## src/rtl/i2c_target_regfile.sv

```systemverilog
`timescale 1ns/1ps
// i2c_target_regfile
// I2C target with a small byte-addressable register file. SCL and SDA are
// oversampled on clk_i. The target detects START and STOP, matches a 7-bit
// address and ACKs it. A write transfer sends the register pointer first and
// then data bytes. A read transfer returns data starting at the pointer. The
// pointer auto-increments after each byte and wraps at MEM_DEPTH.
//
// Ports
//   clk_i      system clock, at least 8x the SCL frequency
//   rst_ni     asynchronous active-low reset
//   scl_i      bus SCL
//   sda_i      bus SDA
//   sda_o      open-drain SDA drive (0 pulls low, 1 releases)
//   busy_o     high from an address match until STOP or repeated START
//   wr_strb_o  one-cycle pulse per data byte stored
//   wr_idx_o   register index of the stored byte
//   wr_data_o  stored byte
module i2c_target_regfile #(
  parameter logic [6:0] SLAVE_ADDR = 7'h22,
  parameter int         MEM_DEPTH  = 16,
  parameter int         PTR_WIDTH  = $clog2(MEM_DEPTH)
) (
  input  logic                 clk_i,
  input  logic                 rst_ni,
  input  logic                 scl_i,
  input  logic                 sda_i,
  output logic                 sda_o,
  output logic                 busy_o,
  output logic                 wr_strb_o,
  output logic [PTR_WIDTH-1:0] wr_idx_o,
  output logic [7:0]           wr_data_o
);

  typedef enum logic [3:0] {
    IDLE, ADDR, ADDR_ACK, WR_PTR, WR_ACK, WR_DATA, RD_BYTE, RD_ACK, IGNORE
  } state_t;

  state_t               state_q, state_d;
  logic [3:0]           cnt_q, cnt_d;
  logic [7:0]           shreg_q, shreg_d;
  logic [PTR_WIDTH-1:0] ptr_q, ptr_d;
  logic                 sda_out_q, sda_d;
  logic                 busy_q, busy_d;
  logic                 rw_q, rw_d;
  logic                 strb_q, strb_d;
  logic [PTR_WIDTH-1:0] idx_q, idx_d;
  logic [7:0]           wdata_q, wdata_d;
  logic                 mem_we;
  logic [7:0]           mem_q [MEM_DEPTH];

  // Two synchronizer flops plus one history flop per bus line. They reset
  // high, which matches an idle bus and avoids false events.
  logic scl_meta_q, scl_q, scl_hist_q;
  logic sda_meta_q, sda_q, sda_hist_q;

  always_ff @(posedge clk_i or negedge rst_ni) begin
    if (!rst_ni) begin
      {scl_hist_q, scl_q, scl_meta_q} <= 3'b111;
      {sda_hist_q, sda_q, sda_meta_q} <= 3'b111;
    end else begin
      {scl_hist_q, scl_q, scl_meta_q} <= {scl_q, scl_meta_q, scl_i};
      {sda_hist_q, sda_q, sda_meta_q} <= {sda_q, sda_meta_q, sda_i};
    end
  end

  logic       scl_rise, scl_fall, start_det, stop_det;
  logic [7:0] byte_in, rd_byte;

  assign scl_rise  = scl_q & ~scl_hist_q;
  assign scl_fall  = ~scl_q & scl_hist_q;
  assign start_det = scl_q & sda_hist_q & ~sda_q;
  assign stop_det  = scl_q & ~sda_hist_q & sda_q;
  // The complete byte is formed on the 8th rise with the bit being sampled.
  assign byte_in   = {shreg_q[6:0], sda_q};
  assign rd_byte   = mem_q[ptr_q];

  always_comb begin
    state_d = state_q;
    cnt_d   = cnt_q;
    shreg_d = shreg_q;
    ptr_d   = ptr_q;
    sda_d   = sda_out_q;
    busy_d  = busy_q;
    rw_d    = rw_q;
    strb_d  = 1'b0;
    idx_d   = idx_q;
    wdata_d = wdata_q;
    mem_we  = 1'b0;

    if (start_det) begin
      state_d = ADDR;
      cnt_d   = 4'd0;
      sda_d   = 1'b1;
      busy_d  = 1'b0;
    end else if (stop_det) begin
      state_d = IDLE;
      cnt_d   = 4'd0;
      sda_d   = 1'b1;
      busy_d  = 1'b0;
    end else begin
      case (state_q)
        ADDR, WR_PTR, WR_DATA: begin
          if (scl_rise) begin
            shreg_d = byte_in;
            cnt_d   = cnt_q + 4'd1;
            if (cnt_q == 4'd7) begin
              cnt_d = 4'd0;
              if (state_q == ADDR) begin
                if (byte_in[7:1] == SLAVE_ADDR) begin
                  busy_d  = 1'b1;
                  rw_d    = byte_in[0];
                  state_d = ADDR_ACK;
                end else begin
                  state_d = IGNORE;
                end
              end else if (state_q == WR_PTR) begin
                ptr_d   = byte_in[PTR_WIDTH-1:0];
                state_d = WR_ACK;
              end else begin
                mem_we  = 1'b1;
                strb_d  = 1'b1;
                idx_d   = ptr_q;
                wdata_d = byte_in;
                ptr_d   = ptr_q + PTR_WIDTH'(1);
                state_d = WR_ACK;
              end
            end
          end
        end

        // The released SDA tells the two ACK phases apart. The first SCL fall
        // pulls SDA low. The next fall releases it and leaves the ACK state.
        ADDR_ACK, WR_ACK: begin
          if (scl_fall) begin
            if (sda_out_q) begin
              sda_d = 1'b0;
            end else begin
              sda_d = 1'b1;
              cnt_d = 4'd0;
              if (state_q == WR_ACK) begin
                state_d = WR_DATA;
              end else if (rw_q) begin
                state_d = RD_BYTE;
                sda_d   = rd_byte[7];
                shreg_d = {rd_byte[6:0], 1'b0};
              end else begin
                state_d = WR_PTR;
              end
            end
          end
        end

        // shreg_q holds the bits still to send, MSB first.
        RD_BYTE: begin
          if (scl_rise) begin
            cnt_d = cnt_q + 4'd1;
          end else if (scl_fall) begin
            if (cnt_q == 4'd8) begin
              sda_d   = 1'b1;
              state_d = RD_ACK;
            end else begin
              sda_d   = shreg_q[7];
              shreg_d = {shreg_q[6:0], 1'b0};
            end
          end
        end

        // A count of 9 marks that the master ACKed. On the following fall the
        // next byte is loaded from the already-advanced pointer.
        RD_ACK: begin
          if (scl_rise) begin
            ptr_d = ptr_q + PTR_WIDTH'(1);
            if (sda_q) state_d = IGNORE;
            else       cnt_d   = 4'd9;
          end else if (scl_fall && cnt_q == 4'd9) begin
            state_d = RD_BYTE;
            cnt_d   = 4'd0;
            sda_d   = rd_byte[7];
            shreg_d = {rd_byte[6:0], 1'b0};
          end
        end

        IDLE, IGNORE: begin
        end

        default: state_d = IDLE;
      endcase
    end
  end

  always_ff @(posedge clk_i or negedge rst_ni) begin
    if (!rst_ni) begin
      state_q   <= IDLE;
      cnt_q     <= 4'd0;
      shreg_q   <= 8'h00;
      ptr_q     <= '0;
      sda_out_q <= 1'b1;
      busy_q    <= 1'b0;
      rw_q      <= 1'b0;
      strb_q    <= 1'b0;
      idx_q     <= '0;
      wdata_q   <= 8'h00;
      for (int i = 0; i < MEM_DEPTH; i++) mem_q[i] <= 8'h00;
    end else begin
      state_q   <= state_d;
      cnt_q     <= cnt_d;
      shreg_q   <= shreg_d;
      ptr_q     <= ptr_d;
      sda_out_q <= sda_d;
      busy_q    <= busy_d;
      rw_q      <= rw_d;
      strb_q    <= strb_d;
      idx_q     <= idx_d;
      wdata_q   <= wdata_d;
      if (mem_we) mem_q[ptr_q] <= byte_in;
    end
  end

  assign sda_o     = sda_out_q;
  assign busy_o    = busy_q;
  assign wr_strb_o = strb_q;
  assign wr_idx_o  = idx_q;
  assign wr_data_o = wdata_q;

endmodule

```

## config.mk

```make
export PLATFORM = ihp-sg13g2
export DESIGN_NAME = i2c_target_regfile
export DESIGN_NICKNAME = d
export VERILOG_FILES = /design/src/rtl/i2c_target_regfile.sv
export SDC_FILE = /design/constraint.sdc
export NUM_CORES = 1
export LEC_CHECK = 0
export BUFFER_PORTS_ARGS = -buffer_cell sg13g2_buf_4
export CAP_MARGIN = 20
export CORE_ASPECT_RATIO = 2
export CORE_MARGIN = 30
export CORE_UTILIZATION = 55
export DETAILED_ROUTE_END_ITERATION = 8
export PLACE_DENSITY = 0.81
export SLEW_MARGIN = 5
export SYNTH_ARGS = -nofsm -noshare
export SYNTH_HDL_FRONTEND = slang
export SYNTH_SLANG_ARGS = --single-unit
```

## constraint.sdc

```tcl
create_clock -name clk_i -period 1.3 [get_ports clk_i]
set_clock_uncertainty 0.05 [all_clocks]
set_input_delay 0.325 -clock clk_i [delete_from_list [all_inputs] [get_ports clk_i]]
set_output_delay 0.325 -clock clk_i [all_outputs]
set_load 0.02 [all_outputs]
```

## ihp-sg13g2_excerpts/config.mk

```make
# From ihp-sg13g2/config.mk (excerpt)
# The design's config.mk overrides what is set with ?=.
export DONT_USE_CELLS += \
sg13g2_lgcp_1 \
sg13g2_sighold \
sg13g2_slgcp_1 \
sg13g2_dfrbp_2
export IO_PLACER_V ?= Metal2
export IO_PLACER_H ?= Metal3
export CORE_MARGIN ?= 17.5
export PLACE_DENSITY ?= 0.65
export MIN_ROUTING_LAYER    ?= Metal2
export MAX_ROUTING_LAYER    ?= Metal5
```

## ihp-sg13g2_excerpts/tech.lef

```lef
# From ihp-sg13g2/lef/sg13g2_tech.lef (excerpt)
LAYER Metal2
  TYPE ROUTING ;
  DIRECTION VERTICAL ;
  PITCH 0.48 ;
  WIDTH 0.20 ;
END Metal2
LAYER Metal3
  TYPE ROUTING ;
  DIRECTION HORIZONTAL ;
  PITCH 0.42 ;
  WIDTH 0.20 ;
END Metal3
LAYER Metal4
  TYPE ROUTING ;
  DIRECTION VERTICAL ;
  PITCH 0.48 ;
  WIDTH 0.20 ;
END Metal4
LAYER Metal5
  TYPE ROUTING ;
  DIRECTION HORIZONTAL ;
  PITCH 0.42 ;
  WIDTH 0.20 ;
END Metal5
# From ihp-sg13g2/lef/sg13g2_stdcell.lef (excerpt)
SITE CoreSite
  CLASS CORE ;
  SIZE 0.48 BY 3.78 ;
END CoreSite
```

## ihp-sg13g2_excerpts/setRC.tcl

```tcl
# From ihp-sg13g2/setRC.tcl (excerpt)
# kohm/um and pF/um, for estimates until the routed wires are extracted.
set_layer_rc -layer Metal2 -resistance 2.53519E-03 -capacitance 1.69121E-04
set_layer_rc -layer Metal3 -resistance 1.54329E-03 -capacitance 1.82832E-04
set_layer_rc -layer Metal4 -resistance 6.31424E-04 -capacitance 1.66454E-04
set_layer_rc -layer Metal5 -resistance 6.84051E-04 -capacitance 8.57431E-05
set_wire_rc -signal -resistance 2.07259E-03 -capacitance 1.73072E-04
set_wire_rc -clock -resistance 2.48603E-03 -capacitance 1.44812E-04
```

## ihp-sg13g2_excerpts/cells.lib

```liberty
/* Parts of the Liberty data used for synthesis and timing (excerpt, values as in the source).
   Cells: for some kinds of gate, the type with the most total area after synthesis of the first
   run. It also covers part of the worst setup path after layout of the first run. Delay tables are
   given for some arcs of that path. Other cells, attributes and tables are omitted. */
/* ihp-sg13g2/lib/sg13g2_stdcell_typ_1p20V_25C.lib */
library (sg13g2_stdcell_typ_1p20V_25C) {
  delay_model : table_lookup;
  capacitive_load_unit (1,pf);
  leakage_power_unit : "1pW";
  time_unit : "1ns";
  voltage_unit : "1V";
  input_threshold_pct_fall : 50;
  input_threshold_pct_rise : 50;
  nom_temperature : 25;
  nom_voltage : 1.2;
  output_threshold_pct_fall : 50;
  output_threshold_pct_rise : 50;
  slew_lower_threshold_pct_fall : 20;
  slew_lower_threshold_pct_rise : 20;
  slew_upper_threshold_pct_fall : 80;
  slew_upper_threshold_pct_rise : 80;
  operating_conditions (sg13g2_stdcell_typ_1p20V_25C) {
    process : 1;
    temperature : 25;
    voltage : 1.2;
  }
  lu_table_template (TIMING_DELAY_7x7ds1) {
    variable_1 : input_net_transition;
    variable_2 : total_output_net_capacitance;
  }
  cell (sg13g2_buf_8) {
    area : 23.5872;
    cell_leakage_power : 692.69;
    pin (X) {
      direction : "output";
      function : "A";
    }
    pin (A) {
      direction : "input";
      capacitance : 0.00856578;
    }
  }
  cell (sg13g2_dfrbpq_1) {
    area : 48.9888;
    cell_leakage_power : 510.516;
    pin (Q) {
      direction : "output";
      function : "IQ";
    }
    pin (CLK) {
      direction : "input";
      capacitance : 0.00276968;
    }
    pin (D) {
      direction : "input";
      capacitance : 0.00141962;
    }
    pin (RESET_B) {
      direction : "input";
      capacitance : 0.00508666;
    }
    ff (IQ,IQN) {
      clear : "RESET_B'";
      clocked_on : "CLK";
      next_state : "D";
    }
  }
  cell (sg13g2_inv_4) {
    area : 10.8864;
    pin (Y) {
      direction : "output";
      function : "!(A)";
      timing () {
        related_pin : "A";
        timing_sense : negative_unate;
        timing_type : combinational;
        cell_rise (TIMING_DELAY_7x7ds1) {
          index_1 ("0.0186, 0.0966, 0.174, 0.3294, 0.6408, 1.263, 2.5074");
          index_2 ("0.001, 0.0936, 0.156, 0.2592, 0.432, 0.72, 1.2");
          values ( \
            "0.01671, 0.0844096, 0.127816, 0.19952, 0.319393, 0.519524, 0.852236", \
            "0.031066, 0.126824, 0.17191, 0.243966, 0.363921, 0.563875, 0.897199", \
            "0.0379709, 0.16034, 0.210845, 0.285806, 0.406411, 0.6062, 0.939507", \
            "0.0459545, 0.212193, 0.275806, 0.363018, 0.491678, 0.694287, 1.02737", \
            "0.0547583, 0.287164, 0.373185, 0.487323, 0.642389, 0.864387, 1.20605", \
            "0.0626853, 0.384039, 0.507319, 0.662527, 0.868879, 1.14411, 1.53181", \
            "0.0663318, 0.503964, 0.678712, 0.903827, 1.19042, 1.56368, 2.05668" \
          );
        }
      }
    }
    pin (A) {
      direction : "input";
      capacitance : 0.0112211;
    }
  }
  cell (sg13g2_mux2_1) {
    area : 18.144;
    cell_leakage_power : 246.339;
    pin (X) {
      direction : "output";
      function : "(!S*A0)+(S*A1)";
    }
    pin (A0) {
      direction : "input";
      capacitance : 0.00278055;
    }
    pin (A1) {
      direction : "input";
      capacitance : 0.00288461;
    }
    pin (S) {
      direction : "input";
      capacitance : 0.00505031;
    }
  }
  cell (sg13g2_nand3_1) {
    area : 9.072;
    pin (Y) {
      direction : "output";
      function : "!(A*B*C)";
      timing () {
        related_pin : "A";
        timing_sense : negative_unate;
        timing_type : combinational;
        cell_fall (TIMING_DELAY_7x7ds1) {
          index_1 ("0.0186, 0.0966, 0.174, 0.3294, 0.6408, 1.263, 2.5074");
          index_2 ("0.001, 0.0234, 0.039, 0.0648, 0.108, 0.18, 0.3");
          values ( \
            "0.0439296, 0.180243, 0.273306, 0.426913, 0.684112, 1.11264, 1.82685", \
            "0.0694206, 0.217081, 0.310674, 0.464647, 0.722055, 1.15111, 1.86538", \
            "0.0856332, 0.252329, 0.347774, 0.502035, 0.759518, 1.18809, 1.90242", \
            "0.108146, 0.311207, 0.416124, 0.575859, 0.834069, 1.2623, 1.97746", \
            "0.140848, 0.401689, 0.527262, 0.708536, 0.98259, 1.41476, 2.12781", \
            "0.187646, 0.531913, 0.692326, 0.915855, 1.23504, 1.70455, 2.43509", \
            "0.254861, 0.712685, 0.926169, 1.21319, 1.61689, 2.17871, 2.99382" \
          );
        }
      }
    }
    pin (A) {
      direction : "input";
      capacitance : 0.00287977;
    }
    pin (B) {
      direction : "input";
      capacitance : 0.00300949;
    }
    pin (C) {
      direction : "input";
      capacitance : 0.00297917;
    }
  }
}
```

Use of the excerpt's cells after synthesis of the first run
{"lib_cell": "dfrbpq_1", "count": 170, "total_area_um2": 8328.1}
{"lib_cell": "mux2_1", "count": 147, "total_area_um2": 2667.2}
{"lib_cell": "buf_8", "count": 13, "total_area_um2": 306.6}
{"lib_cell": "nand3_1", "count": 10, "total_area_um2": 90.7}
{"lib_cell": "inv_4", "count": 1, "total_area_um2": 10.9}
{"lib_cell": "other types (30)", "count": 306, "total_area_um2": 3787.6}
{"lib_cell": "all cells", "count": 647, "total_area_um2": 15191.1}

Worst setup path after layout of the first run, arc by arc
Extracted parasitics: loads include the wires, and delays are computed at the effective capacitance, not at the whole load.
{"block": "layout_launch", "path_type": "register to register", "launch_clk_at_ns": 0.3676}
{"lib_cell": "dfrbpq_1", "arc": "CLK -> Q", "edges": "rise -> rise", "wire_delay_in_ns": 0.0000, "in_slew_ns": 0.0278, "load_pF": 0.0163, "cell_delay_ns": 0.2053, "t_out_ns": 0.5730}
{"lib_cell": "nor2b_2", "arc": "B_N -> Y", "edges": "rise -> rise", "wire_delay_in_ns": 0.0000, "in_slew_ns": 0.0743, "load_pF": 0.0141, "cell_delay_ns": 0.1444, "t_out_ns": 0.7174}
{"lib_cell": "nand3_1", "arc": "A -> Y", "edges": "rise -> fall", "wire_delay_in_ns": 0.0001, "in_slew_ns": 0.0768, "load_pF": 0.0126, "cell_delay_ns": 0.1378, "t_out_ns": 0.8552}
{"lib_cell": "nor2_2", "arc": "B -> Y", "edges": "fall -> rise", "wire_delay_in_ns": 0.0002, "in_slew_ns": 0.1302, "load_pF": 0.0141, "cell_delay_ns": 0.1084, "t_out_ns": 0.9639}
{"lib_cell": "nand2_2", "arc": "A -> Y", "edges": "rise -> fall", "wire_delay_in_ns": 0.0002, "in_slew_ns": 0.0902, "load_pF": 0.0242, "cell_delay_ns": 0.1073, "t_out_ns": 1.0713}
{"lib_cell": "inv_4", "arc": "A -> Y", "edges": "fall -> rise", "wire_delay_in_ns": 0.0005, "in_slew_ns": 0.0912, "load_pF": 0.0508, "cell_delay_ns": 0.0795, "t_out_ns": 1.1513}
{"lib_cell": "buf_8", "arc": "A -> X", "edges": "rise -> rise", "wire_delay_in_ns": 0.0014, "in_slew_ns": 0.0705, "load_pF": 0.0327, "cell_delay_ns": 0.0933, "t_out_ns": 1.2459}
{"lib_cell": "and3_1", "arc": "A -> X", "edges": "rise -> rise", "wire_delay_in_ns": 0.0010, "in_slew_ns": 0.0310, "load_pF": 0.0166, "cell_delay_ns": 0.1477, "t_out_ns": 1.3946}
{"lib_cell": "buf_8", "arc": "A -> X", "edges": "rise -> rise", "wire_delay_in_ns": 0.0002, "in_slew_ns": 0.0840, "load_pF": 0.0660, "cell_delay_ns": 0.1128, "t_out_ns": 1.5076}
{"lib_cell": "mux2_1", "arc": "S -> X", "edges": "rise -> fall", "wire_delay_in_ns": 0.0002, "in_slew_ns": 0.0465, "load_pF": 0.0126, "cell_delay_ns": 0.1846, "t_out_ns": 1.6923}
{"block": "layout_path_end", "arrival_time_ns": 1.6926, "required_time_ns": 1.4894, "setup_slack_ns": -0.2031}

==> metrics.md, run 1 <==
| Metric | Value |
|---|---|
| Most common cell in the netlist | dfrbpq_1 |
| FF-to-FF path depth | 9 |
| Fraction of layout cells with a size suffix above 1 | 0.227 |
| Hold Startpoint | sda_i |
| Max-Slew Margin vs Limit | 0.879 |
| Hold Path Sink | sda_meta_q |
| Post-synth top area share | 0.548 |
| Syn nets | 651 |
| Num tapcells | 0 |
| DIE WIDTH | 178 um |
| Worst Setup SP | state_q[0] |
| Leakage power | 732 nW |
| Cells on Worst Hold Path | 2 |
| CP Class | reg2reg |
| Net Sw Power | 2.82 mW |
| Vias in the first global route | 6230 |
| GR Util All Layers | 0.0769 |
| CTS sink cnt | between 150 and 200 |
| CTS Buffer Depth | 3 |
| Port Buffer Count | 18 |
| Count of final setup violators | 142 |
| Die area | around 52000 um2 |
| Largest net degree at the start of global routing | 17 |
| # diodes | 0 |
| Area contributors post-synth | dfrbpq_1 55%, mux2_1 18%, mux4_1 8.0% |
| Tcrit/Tclk final | 1.16 |
| YS warnings | 1 |
| Crit path DAT | approximately 1700 ps |
| Global-route wire length before repair | 45.5 mm |
| Seq pwr share | 0.511 |
| Post-Syn Area | 15200 um2 |
| CP top delay family | simple AND/OR/NAND/NOR gates |
| Routed wire per std cell | approximately 36 um |
| Crit-path slowest cell | dfrbpq_1 |
| Synth area leader | dfrbpq_1 |
| Core Area | 27400 um2 |
| Routed vias | 6193 |
| Critical path depth | 9 |
| Row Count | 62 |
| Switch share | 0.195 |
| Setup TNS | -18700 ps |
| Crit-path cells | nor2b_2 > nand3_1 > nor2_2 > nand2_2 > inv_4 > buf_8 > and3_1 > buf_8 > mux2_1 |
| Reg-to-reg slack, setup | -200 ps |
| Worst R2R End | mem_q[121] |
| Fin crit period | around 1500 ps |
| Top cells by count, synth | 170 x dfrbpq_1, 147 x mux2_1, 32 x mux4_1 |
| Sequential area share after synthesis | 0.548 |
| Fillers | 1077 |
| Total global routing overflow | 0 |
| Crit-path max FO | 8 |
| Antenna violations before repair | 0 |
| Syn_area_per_cell | 23.5 um2 |
| Vias per inst | between 7 and 8 |
| Worst Max-Slew Pin Slew | 304 ps |
| Failing checks | max-fanout violations, negative setup slack |
| Total CTS buffers | 49 |
| RR Startpoint | state_q[0] |
| FF+latch count, synth | 170 |
| Slew Viols, Final | 0 |
| Setup crit end kind | flip-flop |
| Hold Path Class | in2reg |
| Clock latency on the worst-skew pair | around 370 ps |
| CP Launch Type | flip-flop |
| CTS tree | built |
| # H-tree levels | 5 |
| Drt drc | 0 |
| Post-layout nets | 850 |
| RSZ-0062 raised after global routing | true |
| Pwr/cell area | 773 nW/um2 |
| Pins over their fanout limit | 1 |
| Most frequent CP cell | buf_8 |
| First-pass DRT Iterations | 5 |
| Clock power share | 0.376 |
| Synth Instances | 647 |
| Post-DP HPWL | 20.5 mm |
| Die Span Y | 295 um |
| Post-layout util | 0.682 |
| Reg clk slew, reported paths | 30 ps |
| Io pins | 19 |
| DRT Wirelength | 30.9 mm |
| PnR worst setup slack | -203 ps |
| Area grow syn2layout | 23.1% |
| CP max stage delay | roughly 210 ps |
| GPL Wtd Cong | 0.475 |
| Max-cap viol count | 0 |
| CP required | about 1500 ps |
| F_max | about 670 MHz |
| Critical path buffer and inverter count | 3 |
| Yosys cell types | 35 |
| Status | finished, violations left |
| Endpoints failing hold | 0 |
| Peak VDD IR | 43400 uV |
| Initial Utilization | 0.553 |
| CTS root buf | buf_8 |
| Synth Flop Type | dfrbpq_1 |
| Final ANT Viol Nets | 0 |
| Comb power frac | 0.113 |
| Internal Dissipation | 11.6 mW |
| Drt initial violations | 408 |
-- per-layer routing --
metal	wire, um	GRT usage
Metal5	0	0
Metal2	16800	0.203
Metal3	12300	0.113
Metal4	1740	0.00223
-- layout make-up --
cell class	count	area (um2)	area share
clock buffers	49	1500	0.0804
multi-input cells	395	6090	0.326
clock inverters	10	54.4	0.00291
flip-flops and latches	170	8340	0.446
repair buffers	214	2630	0.140
inverters	16	92.5	0.00495
-- registers in the layout, summed over array words and instances (netlist names) --
register,flops
shreg_q,8
state_q,4
sda_q,1
sda_o,1
scl_hist_q,1
scl_q,1
sda_meta_q,1
busy_o,1
wr_strb_o,1
cnt_q,4
mem_q,128
ptr_q,4
wr_idx_o,4
scl_meta_q,1
rw_q,1
wr_data_o,8
sda_hist_q,1
-- power by group through the flow --
stage / Combinational (mW) / Sequential, mW / Clock [mW]
6_report: 1.64 / 7.39 / 5.43
5_1_grt: 1.78 / 7.40 / 5.66
4_1_cts: 1.46 / 7.38 / 5.43
3_5_place_dp: 1.40 / 7.44 / 0
3_3_place_gp: 1.35 / 7.43 / 0
2_1_floorplan: 0.838 / 7.42 / 0
-- what timing repair did --
action	CTS	global route
hold buffers	0	1
cloned	0	0
setup endpoints to repair	120	157
hold endpoints to repair	0	1
resized for setup	27	44
pin swaps	7	32
setup buffers	19	20
-- through the flow --
step | hold slack, ps | area, um2 | total power [mW] | cells | setup slack, ps
after floorplan | 134 | 15200 | 8.26 | 647 | -74.0
final | 27.9 | 18700 | 14.5 | 854 | -203
after global placement | 137 | 16400 | 8.79 | 762 | -55.7
after global routing | 1.22 | 18700 | 14.8 | 854 | -267
after detailed placement | 138 | 16400 | 8.84 | 762 | -72.1
after CTS | 14.4 | 18200 | 14.3 | 840 | -78.2
-- how the worst max path moves through the flow --
stage                       to
floorplan            mem_q[72]
global placement    shreg_q[3]
detailed placement  state_q[1]
CTS                  mem_q[63]
global route        mem_q[121]
finish              mem_q[121]
-- cells by family (layout without fill, tap and decap cells) --
logic type,count (synthesis),count (layout),synth area share
buf+inv,82,289,0.0572
simple gates,126,126,0.0787
compound gates,87,87,0.0572
xor+xnor,3,3,0.00287
flops,170,170,0.548
mux,179,179,0.256
-- cells in the final DEF, fill, tap and decap left out, types with 10 or more instances in the layout --
master	netlist	layout
a22oi_1	23	23
nor2_1	24	19
dfrbpq_1	170	164
a21oi_1	25	18
buf_2	15	26
nand3_1	10	10
and3_2	8	12
buf_1	30	118
nand2_1	26	24
mux4_1	32	32
mux2_1	147	147
buf_4	8	24
buf_16	0	21
o21ai_1	31	31
buf_8	13	73
inv_1	15	25
(Power assumes the default switching activity.)
==> run 2, diff against run 1 <==
--- a/config.mk
+++ b/config.mk
@@ -5,13 +5,14 @@
 export SDC_FILE = /design/constraint.sdc
 export NUM_CORES = 1
 export LEC_CHECK = 0
+export ABC_AREA = 1
 export BUFFER_PORTS_ARGS = -buffer_cell sg13g2_buf_4
 export CAP_MARGIN = 20
 export CORE_ASPECT_RATIO = 2
 export CORE_MARGIN = 30
-export CORE_UTILIZATION = 55
+export CORE_UTILIZATION = 56
 export DETAILED_ROUTE_END_ITERATION = 8
-export PLACE_DENSITY = 0.81
+export PLACE_DENSITY = 0.82
 export SLEW_MARGIN = 5
 export SYNTH_ARGS = -nofsm -noshare
 export SYNTH_HDL_FRONTEND = slang
==> run 2 against run 1 <==
Net effect:
- the run still ends with max-fanout violations, negative setup slack unresolved
- routed wire length rose by 32%
- clock power up 1%
- register-to-register slack improved by 80 ps
- hold slack gained 120 ps
- global-route usage is 1.5 points higher
- count of clock-buffer cells in the layout unchanged
- final cell count grew 49%
- utilization grew 3.9 points
- highest routed layer is now Metal5
- die area is 1.6% higher
==> metrics.md, run 2 <==
| Metric | Value |
|---|---|
| Status | finished, violations left |
| Failing checks | max-fanout violations, negative setup slack |
| Most common cell in the netlist | nand2_1 |
| Fillers | 1050 |
| Hold Path Class | reg2reg |
| Internal Dissipation | 12.6 mW |
| Dpl cells | 1182 |
| # H-tree levels | 5 |
| Synth area leader | dfrbpq_1 |
| CP required | 1470 ps |
| CP top delay family | simple AND/OR/NAND/NOR gates |
| Total global routing overflow | 0 |
| CP Class | reg2reg |
| Area grow syn2layout | 26.1% |
| Port Buffer Count | 18 |
| Num tapcells | 0 |
| Post-layout nets | between 1000 and 1500 |
| Drt initial violations | 948 |
| Crit-path slowest cell | dfrbpq_2 |
| Worst Setup SP | sda_hist_q |
| Fin Hold WS | between 150 and 200 ps |
| Metal3 WL post-DR | approximately 13 mm |
| Top cells by count, synth | 275 x nand2_1, 193 x o21ai_1, 170 x dfrbpq_1 |
| Worst R2R End | mem_q[45] |
| CTS Buffer Depth | 3 |
| Worst Max-Slew Pin Slew | between 300 and 400 ps |
| Crit-path max FO | 8 |
| PnR worst setup slack | -122 ps |
| Fraction of layout cells with a size suffix above 1 | 0.238 |
| GPL Wtd Cong | roughly 0.47 |
| Largest Register | mem_q |
| Metal2 Routed Length | 20.5 mm |
| Largest net degree at the start of global routing | 17 |
| Layout Cells excl Fill | between 1000 and 1500 |
| Pwr/cell area | 862 nW/um2 |
| Setup crit end kind | flip-flop |
| Initial Utilization | 0.571 |
| Syn_area_per_cell | 15.1 um2 |
| Post-Syn Area | 15800 um2 |
| Yosys cell types | 25 |
| CP Launch Type | flip-flop |
| Reg area | 8340 um2 |
| Leakage power | about 680 nW |
| GR Util All Layers | 0.0916 |
| First-pass DRT Iterations | 4 |
| Tcrit/Tclk final | 1.09 |
| Die area | 53200 um2 |
| Clock latency on the worst-skew pair | approximately 380 ps |
| Comb power frac | 0.230 |
| Row Count | 62 |
| Vias in the first global route | 7756 |
| Slew Viols, Final | 0 |
| Pins over their fanout limit | 1 |
| Drt drc | 0 |
| Endpoints failing hold | 0 |
| Post-synth top area share | 0.527 |
| YS warnings | 1 |
| Antenna violations before repair | 0 |
| Max-cap viol count | 0 |
| Total Power | 17.2 mW |
| Reg clk slew, reported paths | 30 ps |
| CP max stage delay | 190 ps |
| RR Startpoint | sda_hist_q |
| # diodes | 0 |
| Global-route wire length before repair | 55.1 mm |
| Core Area | between 20000 and 30000 um2 |
| Clock power share | 0.319 |
| CTS tree | built |
| Routed vias | ~9000 |
| Highest-count cells in the layout ignoring fill and taps | 223 x nand2_1, 193 x o21ai_1, 162 x dfrbpq_1, 104 x nor2_1, 99 x buf_1 |
| Syn nets | 1048 |
| Switch share | 0.269 |
| Die Span Y | 298 um |
| Crit-path cells | inv_1 > nand3_1 > nand2_2 > nor2_2 > nor2b_2 > buf_8 > buf_16 > nand3_1 > buf_4 > buf_8 > o21ai_1 |
| Io pins | 19 |
| DR WL Metal4 | 7.00 mm |
| Critical path depth | 11 |
| DRT Wirelength | 40.9 mm |
| RSZ-0062 raised after global routing | true |
| Area contributors post-synth | dfrbpq_1 53%, nand2_1 13%, o21ai_1 11% |
| Net Sw Power | roughly 4.6 mW |
| CTS root buf | buf_8 |
| F_max | 703 MHz |
| Area of the multi-input gates | 6110 um2 |
| Vias per inst | between 7 and 8 |
| Reg-to-reg slack, setup | -120 ps |
| FF-to-FF path depth | 11 |
| Synth Flop Type | dfrbpq_1 |
| Critical path buffer and inverter count | 5 |
| Max reg flops | 128 |
| CTS sink cnt | 170 |
| Total CTS buffers | 49 |
| Routed wire per std cell | around 32 um |
| CP Capture Point | mem_q[45] |
| FF+latch count, synth | 170 |
| DIE WIDTH | 179 um |
| Peak VDD IR | ~30000 uV |
| Fin crit period | 1420 ps |
| Count of final setup violators | between 100 and 150 |
| Sequential area share after synthesis | 0.527 |
| Seq pwr share | 0.451 |
| Crit path DAT | 1600 ps |
| Commonest non-fill, non-tap cell in the layout | nand2_1 |
| Synth Instances | between 1000 and 1500 |
| Max-Slew Margin vs Limit | 0.878 |
| Post-DP HPWL | between 20 and 25 mm |
| Final ANT Viol Nets | 0 |
[run 2: changes by cell type after synthesis, moves of 13 or more]
cell / before / now
nand2_1: 26 / 275
mux2_1: 147 / 0
nor2_1: 24 / 130
mux4_1: 32 / 0
inv_1: 15 / 88
buf_1: 30 / 13
buf_4: 8 / 21
o21ai_1: 31 / 193
nand3_1: 10 / 42
[run 2: layer usage]
| layer | vias up | global-route usage | part of all wire |
|---|---|---|---|
| Metal3 | 825 | 0.103 | 0.33 |
| Metal1 | 3942 | - | - |
| Metal4 | 7 | 0.0176 | 0.17 |
| Metal5 | - | 0 | 0.00059 |
| Metal2 | 4171 | 0.263 | 0.50 |
[run 2: power by group through the flow]
stage	combinational, mW	clock, mW	sequential [mW]
finish	3.95	5.49	7.76
global route	4.22	5.67	7.77
CTS	3.53	5.41	7.72
detailed placement	3.42	0	7.77
global placement	3.38	0	7.76
floorplan	1.96	0	7.72
[run 2: final cells by class]
cell class	count	area share
Clock buffer	49	0.0755
Clock inverter	10	0.00273
Inverter	94	0.0269
Multi-Input combinational cell	712	0.307
Sequential cell	170	0.419
Timing Repair Buffer	239	0.170
[run 2: how the worst min path moves through the flow]
stage                      end  cells past startpoint  slack (ps)        from
floorplan                sda_q                      0         130  sda_meta_q
global placement         scl_q                      0         150  scl_meta_q
detailed placement       scl_q                      0         140  scl_meta_q
CTS                 scl_meta_q                      2           2       scl_i
global route             scl_q                      0         160  scl_meta_q
finish                   scl_q                      0         150  scl_meta_q
[run 2: cells by family (layout without fill, tap and decap cells)]
kind of cell              count (synthesis)  after routing  synth area share
AOI/OAI and AO/OA                       232            232             0.135
DFF                                     170            170             0.527
buffers and inverters                   162            392             0.106
xor gates and xnor gates                  1              1          0.000919
and+or+nand+nor                         479            479             0.231
[run 2: repair_timing]
| action | 4_1_cts | 5_1_grt |
|---|---|---|
| resized for setup | 82 | 123 |
| setup buffers | 27 | 10 |
| pin swaps | 15 | 14 |
| setup endpoints to repair | 147 | 157 |
| hold endpoints to repair | 0 | 2 |
| hold buffers | 0 | 2 |
[run 2: through the flow]
stage	utilization	setup WS, ps	instance area, um2	TNS (ps)
after floorplan	-	23.4	15800	0
after detailed placement	0.607	-162	16800	-10830
final	0.720	-122	19900	-8050
after CTS	0.689	-42.4	19100	-1070
after global routing	0.720	-204	19900	-18380
after global placement	0.607	-95.1	16800	-5090
==> run 3, diff against run 2 <==
--- a/config.mk
+++ b/config.mk
@@ -10,9 +10,9 @@
 export CAP_MARGIN = 20
 export CORE_ASPECT_RATIO = 2
 export CORE_MARGIN = 30
-export CORE_UTILIZATION = 56
+export CORE_UTILIZATION = 30
 export DETAILED_ROUTE_END_ITERATION = 8
-export PLACE_DENSITY = 0.82
+export PLACE_DENSITY = 0.49
 export SLEW_MARGIN = 5
 export SYNTH_ARGS = -nofsm -noshare
 export SYNTH_HDL_FRONTEND = slang
==> constraint.sdc (replaced) <==
create_clock -name clk_i -period 1.7 [get_ports clk_i]
set_clock_uncertainty 0.05 [all_clocks]
set_input_delay 0.17 -clock clk_i [delete_from_list [all_inputs] [get_ports clk_i]]
set_output_delay 0.17 -clock clk_i [all_outputs]
set_load 0.02 [all_outputs]
==> run 3 against run 2 <==
Net effect:
- the flow finishes with violations (max-fanout violations)
- utilization shrank 36 points
- worst setup slack gained 250 ps
- flip-flop and latch count is the same
- sequential power shrank 23%
- combinational power shrank 37%
- critical path type unchanged
==> metrics.md, run 3 (synthesis gave the netlist of run 2 again) <==
| Metric | Value |
|---|---|
| Global-route wire length before repair | 54.0 mm |
| Die area | roughly 85000 um2 |
| Area grow syn2layout | 17.1% |
| Hold Path Class | reg2reg |
| Pwr/cell area | 768 nW/um2 |
| Routed vias | 7477 |
| Metal2 usage | 0.167 |
| CTS Buffer Depth | 3 |
| Failing checks | max-fanout violations |
| GR Util All Layers | 0.0568 |
| Dpl cells | 1135 |
| Post-layout util | 0.356 |
| CTS root buf | buf_16 |
| Drt initial violations | 421 |
| GPL Wtd Cong | ~0.46 |
| Layout Cells excl Fill | 1202 |
| Max-Slew Margin vs Limit | 0.873 |
| Max reg flops | 128 |
| Fin Hold WS | 145 ps |
| Core Area | around 52000 um2 |
| Post-DP Area | 16100 um2 |
| Metal4 Usage GRT | 0.000906 |
| Largest net degree at the start of global routing | 17 |
| Antenna violations before repair | 0 |
| Total CTS buffers | 49 |
| Fraction of layout cells with a size suffix above 1 | 0.105 |
| Leakage power | 2190 nW |
| Die Span Y | 385 um |
| Vias per inst | 6.22 |
| Post-route cell area | 18500 um2 |
| Worst Max-Slew Pin Slew | roughly 320 ps |
| RSZ-0062 raised after global routing | false |
| Most Crowded Layer GR | Metal2 |
| Endpoints failing hold | 0 |
| Reg clk slew, reported paths | about 20 ps |
| Highest-count cells in the layout ignoring fill and taps | 274 x nand2_1, 193 x o21ai_1, 170 x dfrbpq_1, 130 x nor2_1, 112 x buf_1 |
| Pins over their fanout limit | 1 |
| # H-tree levels | 5 |
| Total global routing overflow | 0 |
| Grt Metal3 use | 0.0692 |
| First-pass DRT Iterations | 4 |
| Vias in the first global route | 7361 |
| Crit path DAT | approximately 1700 ps |
| Pre-CTS setup slack | 45.2 ps |
| # diodes | 0 |
| Worst Setup SP | ptr_q[0] |
| Post-layout nets | 1198 |
| Num tapcells | 0 |
| Fin crit period | 1570 ps |
| Initial Utilization | 0.304 |
| Routed wire per std cell | 29.8 um |
| Max-cap viol count | 0 |
| Setup crit end kind | flip-flop |
| CP Launch Type | flip-flop |
| Slew Viols, Final | 0 |
| Crit-path max FO | 8 |
| Status | finished, violations left |
| Peak VDD IR | 16800 uV |
| Final ANT Viol Nets | 0 |
| Largest Register | mem_q |
| Drt drc | 0 |
| Total Power | 14.2 mW |
| Clock latency on the worst-skew pair | 290 ps |
| Fillers | 3400 |
| PnR worst setup slack | 125 ps |
| DIE WIDTH | 222 um |
| Commonest non-fill, non-tap cell in the layout | nand2_1 |
| F_max | approximately 640 MHz |
| Hold Startpoint | scl_meta_q |
| Count of final setup violators | 0 |
| CP Class | reg2reg |
| CTS sink cnt | 170 |
| Port Buffer Count | 18 |
| Post-DP HPWL | 27.5 mm |
| Tcrit/Tclk final | 0.926 |
| Io pins | 19 |
| CP required | 1820 ps |
| RR Startpoint | ptr_q[0] |
| CTS tree | built |
| DRT Wirelength | 35.8 mm |
| Setup TNS | 0 ps |
| Row Count | 85 |
[run 3: changes by cell type in the layout (fill, tap and decap cells not counted), sizes merged]
| cell | before | now |
|---|---|---|
| dlygate4sd3 | 2 | 3 |
| buf | 286 | 213 |
[run 3: per-layer routing]
metal	up-vias	wire length (um)
Metal1	3801	-
Metal2	3532	22700
Metal3	144	12000
Metal4	0	1120
Metal5	-	0
[run 3: power breakdown]
part	switching (mW)	internal, mW
logic	1.80	0.698
clock network	1.59	4.19
registers	0.173	5.77
[run 3: layout make-up]
cell class,count,area (um2),share of cell area
Sequential cell,170,8330,0.450
Multi-Input combinational cell,712,5800,0.314
Clock buffer,49,2220,0.120
Inverter,94,532,0.0287
Timing Repair Buffer,167,1570,0.0846
Clock inverter,10,54.4,0.00294
[run 3: worst paths after layout]
check                             end  slack (ps)  cells after the start
max in group asynchronous   mem_q[24]         680                      5
hold / removal                  scl_q         140                      0
hold reg to reg                 scl_q         140                      0
setup / recovery           shreg_q[2]         130                     11
min in group asynchronous   mem_q[53]         420                      2
setup reg to reg           shreg_q[2]         130                     11
[run 3: worst max-delay path: stages, from the launching register on]
cell,delay (ps)
dfrbpq_1,250
nor2_1,210
buf_1,240
buf_1,130
nand2_1,50
o21ai_1,60
nor2_1,110
nor2_1,110
nor2_1,50
nand3_1,40
nand2_1,80
nand2_1,60
[run 3: timing repair]
item / in CTS / in global routing
gates resized for setup: 0 / 6
hold buffers: 2 / 1
endpoints found under the setup margin: 0 / 65
setup buffers: 0 / 5
hold endpoints to repair: 2 / 2
